[src/rtl/xor_stream_pkg.sv]
// Shared definitions for the XOR stream decoder.
//   state_t           : framing FSM states (HUNT / DATA)
//   SYNC_WORD_DEFAULT : default decoded-bit pattern that opens a frame
//   FRAME_LEN_DEFAULT : default number of payload bytes per frame
package xor_stream_pkg;

  typedef enum logic {
    HUNT = 1'b0,
    DATA = 1'b1
  } state_t;

  localparam logic [7:0] SYNC_WORD_DEFAULT = 8'hA5;
  localparam int unsigned FRAME_LEN_DEFAULT = 4;

endpackage

[src/rtl/xor_stream_decoder_byte_fifo2.sv]
// Two-entry byte FIFO sitting between the frame assembler and the consumer.
//   clk, rst   : clock, asynchronous active-high reset
//   push       : write data this cycle (ignored when full)
//   data       : byte to write
//   pop_req    : consumer ready; a pop happens only when the FIFO is non-empty
//   head       : oldest entry, 8'h00 while empty
//   valid      : FIFO not empty
//   full       : FIFO holds two entries
module byte_fifo2 (
  input  logic       clk,
  input  logic       rst,
  input  logic       push,
  input  logic [7:0] data,
  input  logic       pop_req,
  output logic [7:0] head,
  output logic       valid,
  output logic       full
);

  logic [7:0] mem [2];
  logic       wr_ptr;
  logic       rd_ptr;
  logic [1:0] count;
  logic       do_push;
  logic       do_pop;

  assign valid   = (count != 2'd0);
  assign full    = (count == 2'd2);
  assign do_pop  = pop_req && valid;
  // A push into a full FIFO cannot happen because the producer is throttled
  // by full; the guard only keeps the storage consistent regardless.
  assign do_push = push && !full;
  assign head    = valid ? mem[rd_ptr] : 8'h00;

  always_ff @(posedge clk or posedge rst) begin
    if (rst) begin
      mem[0] <= 8'h00;
      mem[1] <= 8'h00;
      wr_ptr <= 1'b0;
      rd_ptr <= 1'b0;
      count  <= 2'd0;
    end else begin
      if (do_push) begin
        mem[wr_ptr] <= data;
        wr_ptr      <= ~wr_ptr;
      end
      if (do_pop) begin
        rd_ptr <= ~rd_ptr;
      end
      case ({do_push, do_pop})
        2'b10:   count <= count + 2'd1;
        2'b01:   count <= count - 2'd1;
        default: count <= count;
      endcase
    end
  end

endmodule

[src/rtl/xor_stream_decoder.sv]
// XOR stream decoder: descrambles a keyed serial bit stream, hunts for a
// sync word and assembles the following FRAME_LEN payload bytes (MSB first)
// into a 2-entry output FIFO.
//   clk, rst  : clock, asynchronous active-high reset
//   in_bit    : encoded serial bit
//   in_key    : key bit sampled together with in_bit
//   in_valid  : in_bit/in_key valid
//   in_ready  : a bit is accepted this cycle (low only when the FIFO is full)
//   out_byte  : head-of-FIFO decoded byte (8'h00 while empty)
//   out_valid : FIFO not empty
//   out_ready : consumer takes out_byte
//   in_frame  : FSM is in DATA
module xor_stream_decoder
  import xor_stream_pkg::*;
#(
  parameter logic [7:0]  SYNC_WORD = SYNC_WORD_DEFAULT,
  parameter int unsigned FRAME_LEN = FRAME_LEN_DEFAULT
) (
  input  logic       clk,
  input  logic       rst,
  input  logic       in_bit,
  input  logic       in_key,
  input  logic       in_valid,
  output logic       in_ready,
  output logic [7:0] out_byte,
  output logic       out_valid,
  input  logic       out_ready,
  output logic       in_frame
);

  localparam logic [7:0] LAST_BYTE = 8'(FRAME_LEN - 1);

  state_t     state_q;
  state_t     state_d;
  logic [7:0] window_q;
  logic       prev_q;
  logic [2:0] bit_cnt_q;
  logic [7:0] byte_cnt_q;
  logic [6:0] data_sr_q;

  logic       fifo_full;
  logic       accept;
  logic       d;
  logic [7:0] window_upd;
  logic [7:0] byte_asm;
  logic       push;

  assign in_ready   = !fifo_full;
  assign accept     = in_valid && in_ready;
  assign d          = in_bit ^ prev_q ^ ~in_key;
  assign window_upd = {window_q[6:0], d};
  assign byte_asm   = {data_sr_q, d};
  assign in_frame   = (state_q == DATA);

  always_ff @(posedge clk or posedge rst) begin
    if (rst) begin
      state_q <= HUNT;
    end else begin
      state_q <= state_d;
    end
  end

  always_comb begin
    state_d = state_q;
    push    = 1'b0;
    case (state_q)
      HUNT: begin
        if (accept && (window_upd == SYNC_WORD)) begin
          state_d = DATA;
        end
      end
      DATA: begin
        if (accept && (bit_cnt_q == 3'd7)) begin
          push = 1'b1;
          if (byte_cnt_q == LAST_BYTE) begin
            state_d = HUNT;
          end
        end
      end
      default: state_d = HUNT;
    endcase
  end

  always_ff @(posedge clk or posedge rst) begin
    if (rst) begin
      window_q   <= 8'h00;
      prev_q     <= 1'b0;
      bit_cnt_q  <= 3'd0;
      byte_cnt_q <= 8'd0;
      data_sr_q  <= 7'd0;
    end else if (accept) begin
      prev_q <= in_bit;
      if (state_q == HUNT) begin
        window_q <= window_upd;
        if (state_d == DATA) begin
          bit_cnt_q  <= 3'd0;
          byte_cnt_q <= 8'd0;
        end
      end else begin
        data_sr_q <= byte_asm[6:0];
        bit_cnt_q <= bit_cnt_q + 3'd1;
        if (push) begin
          byte_cnt_q <= byte_cnt_q + 8'd1;
          // Frame complete: restart hunting from a clean window and
          // a zero differential reference.
          if (state_d == HUNT) begin
            window_q   <= 8'h00;
            prev_q     <= 1'b0;
            byte_cnt_q <= 8'd0;
          end
        end
      end
    end
  end

  byte_fifo2 u_fifo (
    .clk     (clk),
    .rst     (rst),
    .push    (push),
    .data    (byte_asm),
    .pop_req (out_ready),
    .head    (out_byte),
    .valid   (out_valid),
    .full    (fifo_full)
  );

endmodule

[config.mk]
export PLATFORM = ihp-sg13g2
export DESIGN_NAME = xor_stream_decoder
export DESIGN_NICKNAME = d
export VERILOG_FILES = /design/src/rtl/xor_stream_pkg.sv /design/src/rtl/xor_stream_decoder_byte_fifo2.sv /design/src/rtl/xor_stream_decoder.sv
export SDC_FILE = /design/constraint.sdc
export NUM_CORES = 1
export LEC_CHECK = 0
export BUFFER_PORTS_ARGS = -buffer_cell sg13g2_buf_2
export CAP_MARGIN = 30
export CORE_MARGIN = 20
export CORE_UTILIZATION = 60
export CTS_CLUSTER_DIAMETER = 120
export DETAILED_ROUTE_END_ITERATION = 8
export GPL_TIMING_DRIVEN = 1
export PLACE_DENSITY = 0.85
export SYNTH_ARGS = -nofsm -noshare
export SYNTH_HDL_FRONTEND = slang
export SYNTH_SLANG_ARGS = --single-unit
[constraint.sdc]
create_clock -name clk -period 2.2 [get_ports clk]
set_clock_uncertainty 0.15 [all_clocks]
set_input_delay 0.22 -clock clk [delete_from_list [all_inputs] [get_ports clk]]
set_output_delay 0.22 -clock clk [all_outputs]
set_load 0.05 [all_outputs]
==> impl_metrics.tcl, run 1 <==
set metrics [dict create \
    ios 17 \
    grt_pass1_vias 1548 \
    required_ns 2.16 \
    worst_slew_pin_slew_ns 0.297 \
    die_y_um 121 \
    power.density_mw_per_mm2 630 \
    rsz0062_at_grt "false" \
    via_per_inst 6.11 \
    start_kind "register" \
    clockPowerShare_pct 11.8 \
    r2r_slack_ns 0.51 \
    swShare_pct 26.1 \
    drt_iter0_markers 71 \
    cp.buffers_inverters 2 \
    grt_use_total_pct 5.77 \
    start_util_pct 64.7 \
    cts_tree "done" \
    cp_max_fo 8 \
    final_core_util_pct 70.6 \
    wl_per_cell_um 23.0 \
    yosys_warnings 1 \
    critPathMaxStageDelay_ns 0.26 \
    postRouteAntennaNets 0 \
    gp_congestion 0.482 \
    cts-root-buf "buf_4" \
    max-slew-margin-rel_pct 88.2 \
    fin_nets 250 \
    cts.clk_slew.worst_paths_ns 0.04 \
    period_share_pct 76.6 \
    die_area_mm2 0.0147 \
    drc 0 \
    critPathTopFamily "simple AND/OR/NAND/NOR gates" \
    dp_hpwl_um 4210 \
    synthTopCellsByArea "dfrbpq_1 (58%), mux2_1 (9.6%), nand2_1 (3.5%), o21ai_1 (3.0%), a21o_1 (2.9%)" \
    pwr-share-comb_pct 25.6 \
    slowest_stage "nand3_1" \
    leakage_nw 135 \
    areaGrowthSynthToFinish_pct 9.10 \
    arrival_ns 1.64 \
    final_max_slew_viol_count 0 \
    seq_area_frac_synth_pct 58.0 \
    drive_above_1_share_pct 12.3 \
    ys_seq_elements 47 \
    sequentialPowerShare_pct 62.6 \
    fmax_mhz 593 \
    preCtsSetupSlack_ns 0.519 \
    layout_setup_ws_ns 0.515 \
    r2r_start "u_fifo.count[0]" \
    max-cap-violations 0 \
    endpoint_kind "register" \
    antenna_found_initial 0 \
    overflow 0 \
    syn-num-nets 211 \
    critical_path.cell_chain "nand2b_2 > nand3_1 > nor2_2 > buf_1 > nand2_2 > buf_1 > mux2_1" \
    final_hold_viol_count 0 \
    die_w_um 121 \
    grt_pass1_wl_um 9240 \
    r2r_end "u_fifo.mem[1]" \
    yosys.area.top_type "dfrbpq_1" \
    setup_viol 0 \
    grt_max_degree 9 \
    peakVddDrop_v 0.00255 \
    placed_area_mm2 0.00419 \
    tns_ns 0 \
    power.total_mw 2.73 \
    cts.path.max_buffers 2 \
    crit_type "register to register" \
    drtPass1Iterations 4 \
    min_from "out_ready" \
    port_buffers 16 \
    hold_path_class "primary input to register" \
    postLayoutCellArea_mm2 0.00433 \
    holdWs_ns 0.0121 \
    final.fill_count 290 \
    netlist_instances 205 \
    cts-htree-levels 3 \
    reg2reg_depth 7 \
    switching_power_mw 0.711 \
    netlist-cell-type-count 28 \
    hold_end "u_fifo.count[1]" \
    num_rows 20 \
    cpMostUsedCell "buf_1" \
    regArea_mm2 0.00230 \
    cts_resized 0 \
    n_antenna_cell 0 \
    clk_latency_ns 0.22 \
    synth.top_cell.area_share_pct 58.0 \
    finalCriticalPeriod_ns 1.69 \
    totalWireLength_um 5580 \
    n_tap_cell 0 \
    synthFlopType "dfrbpq_1" \
    postCtsHoldBufs 0 \
    outcome "completed" \
    synth_area_mm2 0.00397 \
    synth_area_per_cell_um2 19.4 \
    vias 1484 \
    drv_fanout 0 \
    cts_setup_buffers 0 \
    numCtsBuffers 9 \
    intPower_mw 2.02 \
    final_cells 243 \
    multi_input_area_mm2 0.00156 \
    dp_cells 233 \
    core_mm2 0.00613 \
    clock_sinks 47 \
    worstHoldPathCells 2 \
]
[synth_stat cells, types with 3 or more instances]
| cell | count |
|---|---|
| nand2b_1 | 10 |
| a21o_1 | 9 |
| buf_1 | 3 |
| nand2_1 | 19 |
| or4_1 | 3 |
| nand3_1 | 9 |
| o21ai_1 | 13 |
| a22oi_1 | 8 |
| xor2_1 | 3 |
| dfrbpq_1 | 47 |
| a21oi_1 | 12 |
| nor3_1 | 5 |
| inv_1 | 12 |
| mux2_1 | 21 |
| nor2_1 | 9 |
| xnor2_1 | 4 |
[registers in the layout (all words and copies together), names as in the netlist]
name and cells:
u_fifo.rd_ptr 1, byte_cnt_q 8, window_q 7, prev_q 1, u_fifo.wr_ptr 1, data_sr_q 7
bit_cnt_q 3, u_fifo.mem 16, in_frame 1, u_fifo.count 2
[layer usage]
layer	track usage (%)	wire (um)	vias up	share of wire, %
Metal5	0	0	-	0
Metal2	15.4	3220	642	58
Metal4	0	59	0	1.1
Metal3	8.50	2300	13	41
Metal1	-	-	829	-
[cell type report]
type / count / share of cell area (%)
Clock buffer: 9 / 3.02
Clock inverter: 1 / 0.126
Inverter: 12 / 1.51
Multi-Input combinational cell: 142 / 36.1
Sequential cell: 47 / 53.2
Timing Repair Buffer: 32 / 6.04
[how the worst max path moves through the flow]
stage	start	endpoint	cells after the start
after floorplan	in_frame	u_fifo.mem[10]	5
after global placement	u_fifo.count[0]	u_fifo.mem[1]	7
after detailed placement	u_fifo.count[0]	u_fifo.mem[1]	7
after CTS	u_fifo.count[0]	u_fifo.mem[1]	7
after global routing	u_fifo.count[0]	u_fifo.mem[1]	7
final	u_fifo.count[0]	u_fifo.mem[1]	7
[kinds of logic after synthesis]
logic type / after synthesis / synth area share (%)
AND/OR/NAND/NOR: 72 / 16.5
flip-flops: 47 / 58.0
AO/OA/AOI/OAI: 42 / 10.8
multiplexers: 21 / 9.60
buffers and inverters: 16 / 2.56
XOR/XNOR: 7 / 2.56
[placed cells by master (no fill, tap or decap)]
cell type | synthesis | routed
nor2b_1 | 2 | 2
buf_1 | 3 | 16
xor2_1 | 3 | 3
a21oi_1 | 12 | 12
nor4_1 | 1 | 1
xnor2_1 | 4 | 4
nor2_1 | 9 | 9
nor3_1 | 5 | 5
dfrbpq_1 | 47 | 47
and2_1 | 2 | 2
nor3_2 | 1 | 1
or3_1 | 1 | 1
nand2b_2 | 1 | 1
a22oi_1 | 8 | 8
buf_4 | 1 | 9
nor2_2 | 2 | 2
buf_2 | 0 | 16
or4_1 | 3 | 3
nand3b_1 | 2 | 2
mux2_1 | 21 | 21
nand4_1 | 2 | 2
o21ai_1 | 13 | 13
or2_1 | 2 | 2
nand2_2 | 1 | 1
nand3_1 | 9 | 9
nand2_1 | 19 | 19
a21o_1 | 9 | 9
inv_1 | 12 | 13
nand2b_1 | 10 | 10
[power groups by stage]
stage	registers [mW]	clock network [mW]	logic (mW)
2_1_floorplan	1.68	0	0.543
3_3_place_gp	1.72	0	0.683
3_5_place_dp	1.73	0	0.701
4_1_cts	1.71	0.330	0.706
5_1_grt	1.74	0.362	0.758
6_report	1.71	0.322	0.697
[worst reg2reg max path, stage delays in order (launching register included)]
cell      delay (ns)
dfrbpq_1        0.23
nand2b_2        0.15
nand3_1         0.26
nor2_2          0.18
buf_1           0.18
nand2_2         0.08
buf_1           0.17
mux2_1          0.17
Note: power is estimated with default switching activity, not from simulation.
==> run 2, diff against run 1 <==
CORE_UTILIZATION = 58   (was 60)
PLACE_DENSITY = 0.82   (was 0.85)
clock period = 1.7 ns   (was 2.2 ns; I/O delays follow)
==> run 2 against run 1 <==
  * Critical path depth increased by 2
  * Non-clock buffer count up 7
  * Die area grew 2.3%
  * Total power up 30%
  * Critical endpoint is now bit_cnt_q[1]
  * Highest routed layer unchanged
  * Final area grew 1.8%
  * Final cell count grew 2.9%
  * Hold slack improved by 0.024 ns
  * Largest cell class unchanged
  * Clock power increased by 31%
  * Via count increased by 3.2%
  * Core utilization down 3.0 points
  * Global-route usage increased by 0.11 points
==> impl_metrics.tcl, run 2 (synthesis results as in run 1) <==
set metrics [dict create \
    vias 1531 \
    multi_input_area_mm2 0.00156 \
    drt_iter0_markers 73 \
    rsz0062_at_grt "false" \
    antenna_found_initial 0 \
    numCtsBuffers 9 \
    arrival_ns 1.42 \
    overflow 0 \
    cts-htree-levels 3 \
    worst_slew_pin_slew_ns 0.328 \
    holdWs_ns 0.0364 \
    cts_setup_buffers 0 \
    layout_setup_ws_ns 0.239 \
    cp_max_fo 5 \
    drv_fanout 0 \
    setup_viol 0 \
    max-slew-margin-rel_pct 86.9 \
    leakage_nw 156 \
    ios 17 \
    port_buffers 16 \
    peakVddDrop_v 0.00655 \
    dp_hpwl_um 4380 \
    die_y_um 123 \
    die_area_mm2 0.0151 \
    largest_registers "u_fifo.mem: 16 flops, byte_cnt_q: 8 flops" \
    period_share_pct 85.9 \
    worstHoldPathCells 3 \
    cts_tree "done" \
    grt_max_degree 9 \
    n_tap_cell 0 \
    tns_ns 0 \
    drive_above_1_share_pct 12.4 \
    layout_common_cells "dfrbpq_1 (47), mux2_1 (21), buf_1 (20), nand2_1 (19), buf_2 (16)" \
    core_mm2 0.00652 \
    fin_nets 257 \
    largest-register "u_fifo.mem" \
    start_kind "primary input" \
    num_rows 21 \
    required_ns 1.66 \
    dr_wl_metal4_um 57 \
    grt_pass1_wl_um 10000 \
    dr_wl_metal3_um 2440 \
    crit_type "primary input to register" \
    start_util_pct 60.9 \
    n_antenna_cell 0 \
    drc 0 \
    largest_register_ffs 16 \
    final.fill_count 305 \
    clock_sinks 47 \
    totalWireLength_um 5890 \
    hold_path_class "primary input to register" \
    power.total_mw 3.55 \
    final_core_util_pct 67.6 \
    areaGrowthSynthToFinish_pct 11.0 \
    clk_latency_ns 0.23 \
    wl_metal2_um 3390 \
    gp_congestion 0.493 \
    endpoint_kind "register" \
    final_hold_viol_count 0 \
    final_common_cell "dfrbpq_1" \
    cts_resized 0 \
    outcome "completed" \
    finalCriticalPeriod_ns 1.46 \
    cts.clk_slew.worst_paths_ns 0.04 \
    drtPass1Iterations 4 \
    grt_use_total_pct 5.88 \
    grt_pass1_vias 1650 \
    via_per_inst 6.12 \
    power.density_mw_per_mm2 806 \
    wl_per_cell_um 23.6 \
    cts-root-buf "buf_4" \
    postRouteAntennaNets 0 \
    regArea_mm2 0.00230 \
    cts.path.max_buffers 2 \
    final_max_slew_viol_count 0 \
    fmax_mhz 685 \
    die_w_um 123 \
    preCtsSetupSlack_ns 0.257 \
    max-cap-violations 0 \
    reg2reg_depth 6 \
]
run 2: per-stage QoR:
step | cells | area [um2]
after global routing | 250 | 4410
after CTS | 250 | 4410
after detailed placement | 238 | 4240
after floorplan | 205 | 3970
after global placement | 238 | 4240
final | 250 | 4410
run 2: where the power goes:
group          internal [mW]  total, mW  switching, mW
sequential              2.01       2.21          0.200
clock                  0.196      0.422          0.226
combinational          0.409      0.917          0.508
total                   2.62       3.55          0.934
run 2: worst max-delay path, cell delays in order:
cell,delay (ns)
dlygate4sd3_1,0.36
buf_2,0.08
xnor2_1,0.10
xnor2_1,0.11
buf_1,0.14
nor2_1,0.14
o21ai_1,0.13
o21ai_1,0.13
o21ai_1,0.06
run 2: area by class of cell:
cell class                      instances  share of cell area, %
Sequential cell                        47                   52.3
Multi-Input combinational cell        142                   35.5
Timing Repair Buffer                   39                   7.66
Clock buffer                            9                   2.97
Inverter                               12                   1.48
Clock inverter                          1                  0.124
run 2: final timing paths:
path,startpoint,endpoint,slack [ns]
setup / recovery,in_bit,bit_cnt_q[1],0.24
hold / removal,in_valid,window_q[0],0.04
setup reg to reg,u_fifo.count[0],u_fifo.mem[9],0.25
hold reg to reg,u_fifo.mem[0],u_fifo.mem[0],0.14
max in group asynchronous,rst,window_q[3],0.88
min in group asynchronous,rst,u_fifo.mem[9],0.10
run 2: routing by layer:
layer	vias to the layer above	part of all wire, %	track usage, %
Metal5	-	0	0
Metal3	12	41	8.82
Metal4	0	0.97	0
Metal1	840	-	-
Metal2	679	58	15.6
run 2: what timing repair did:
item | CTS | global route
hold buffers | 2 | 0
endpoints found under the hold margin | 2 | 0
endpoints found under the setup margin | 0 | 0
==> run 3, diff against run 2 <==
--- a/config.mk
+++ b/config.mk
@@ -15,2 +15,3 @@
 export PLACE_DENSITY = 0.82
+export SETUP_SLACK_MARGIN = 0.05
 export SYNTH_ARGS = -nofsm -noshare
==> constraint.sdc (replaced) <==
create_clock -name clk -period 1.7 [get_ports clk]
set_clock_uncertainty 0.15 [all_clocks]
set_input_delay 0.255 -clock clk [delete_from_list [all_inputs] [get_ports clk]]
set_output_delay 0.255 -clock clk [all_outputs]
set_load 0.05 [all_outputs]
==> run 3 against run 2 <==
  * Sequential share of layout area is 0.70 points higher
  * Non-clock buffer count is 5 lower
  * Core utilization is 0.89 points lower
  * Hold slack worse by 0.0056 ns
  * Register-to-register slack hardly changed
  * Final cell count is 2.0% lower
  * Fmax is 1.3% lower
  * Final area is 1.3% lower
  * Wire length is 5.5% lower
==> impl_metrics.tcl, run 3 (synthesis results as in run 1) <==
set metrics [dict create \
    grt_max_degree 9 \
    largest_registers "u_fifo.mem: 16 flops, byte_cnt_q: 8 flops" \
    overflow 0 \
    cp_max_fo 5 \
    fmax_mhz 676 \
    setup_viol 0 \
    critPathCapture "out_byte[5]" \
    dr_wl_metal3_um 2370 \
    largest-register "u_fifo.mem" \
    die_area_mm2 0.0151 \
    finalCriticalPeriod_ns 1.48 \
    dr_wl_metal4_um 142 \
    power.total_mw 3.53 \
    worstHoldPathCells 2 \
    layout_common_cells "dfrbpq_1 (47), mux2_1 (21), nand2_1 (19), buf_2 (18), buf_1 (16)" \
    r2r_slack_ns 0.26 \
    cts.clk_slew.worst_paths_ns 0.04 \
    final_max_slew_viol_count 0 \
    drv_fanout 0 \
    clock_sinks 47 \
    cts_setup_buffers 0 \
    n_tap_cell 0 \
    die_w_um 123 \
    fin_nets 252 \
    reg2reg_depth 6 \
    die_y_um 123 \
    clk_latency_ns 0.23 \
    r2r_end "byte_cnt_q[5]" \
    worst_slew_pin_slew_ns 0.331 \
    max-cap-violations 0 \
    gp_congestion 0.493 \
    crit_type "register to output port" \
    largest_register_ffs 16 \
    arrival_ns 1.08 \
    numCtsBuffers 9 \
    start_util_pct 60.9 \
    leakage_nw 156 \
    ios 17 \
    areaGrowthSynthToFinish_pct 9.56 \
    drt_iter0_markers 46 \
    cts-root-buf "buf_4" \
    drc 0 \
    vias 1527 \
    grt_pass1_wl_um 9530 \
    port_buffers 16 \
    num_rows 21 \
    n_antenna_cell 0 \
    final_core_util_pct 66.7 \
    final_common_cell "dfrbpq_1" \
    cts.path.max_buffers 2 \
    endpoint_kind "output port" \
    grt_use_total_pct 5.53 \
    cts_resized 0 \
    rsz0062_at_grt "false" \
    cts-htree-levels 3 \
    r2r_start "u_fifo.count[0]" \
    outcome "completed" \
    max-slew-margin-rel_pct 86.8 \
    start_kind "register" \
    power.density_mw_per_mm2 813 \
    cp-startpoint "u_fifo.count[0]" \
    hold_path_class "primary input to register" \
    peakVddDrop_v 0.00674 \
    postCtsHoldBufs 0 \
    tns_ns 0 \
    postRouteAntennaNets 0 \
    period_share_pct 87.1 \
    via_per_inst 6.23 \
    required_ns 1.29 \
    preCtsSetupSlack_ns 0.233 \
    dp_hpwl_um 4270 \
    antenna_found_initial 0 \
    wl_metal2_um 3060 \
    final.fill_count 317 \
    totalWireLength_um 5570 \
    final_hold_viol_count 0 \
    drtPass1Iterations 4 \
    core_mm2 0.00652 \
    drive_above_1_share_pct 13.1 \
    wl_per_cell_um 22.7 \
    grt_pass1_vias 1621 \
    cts_tree "done" \
    layout_setup_ws_ns 0.220 \
]
## run 3: cell count changes in the layout (fill, tap and decap cells not counted)
cell	before	now
buf_4	10	9
dlygate4sd3_1	2	0
buf_2	16	18
buf_1	20	16
## run 3: critical path: stages, from the launching register on
cell,delay (ns)
dfrbpq_1,0.22
nor2_1,0.22
buf_1,0.20
a21oi_1,0.06
buf_2,0.14
## run 3: worst min path at each step
| stage | from | endpoint |
|---|---|---|
| final | out_ready | u_fifo.count[1] |
| after detailed placement | u_fifo.mem[0] | u_fifo.mem[0] |
| after global routing | out_ready | u_fifo.count[1] |
| after floorplan | u_fifo.mem[0] | u_fifo.mem[0] |
| after CTS | out_ready | u_fifo.count[1] |
| after global placement | u_fifo.mem[0] | u_fifo.mem[0] |
## run 3: power breakdown
part           total [mW]  internal [mW]  switching, mW
logic               0.897          0.403          0.494
clock network       0.415          0.196          0.219
registers            2.22           2.01          0.206
## run 3: per-layer routing
layer | vias to the layer above | global-route usage [%] | part of all wire (%)
Metal1 | 834 | - | -
Metal4 | 0 | 0 | 2.5
Metal3 | 24 | 8.34 | 43
Metal5 | - | 0 | 0
Metal2 | 669 | 14.6 | 55
## run 3: final cells by class
cell class	instances	area (um2)	share of cell area (%)
sequential	47	2300	53.0
inverter	12	65.3	1.50
clock buffer	9	131	3.01
multi-input combinational	142	1560	36.0
clock inverter	1	5.44	0.125
timing repair buffer	34	279	6.43
## run 3: per-stage QoR
stage | instances | instance area [um2] | hold slack (ns)
global placement | 235 | 4210 | 0.128
finish | 245 | 4350 | 0.0308
detailed placement | 235 | 4210 | 0.140
floorplan | 205 | 3970 | 0.113
CTS | 245 | 4350 | 0.0183
global route | 245 | 4350 | 0.0163
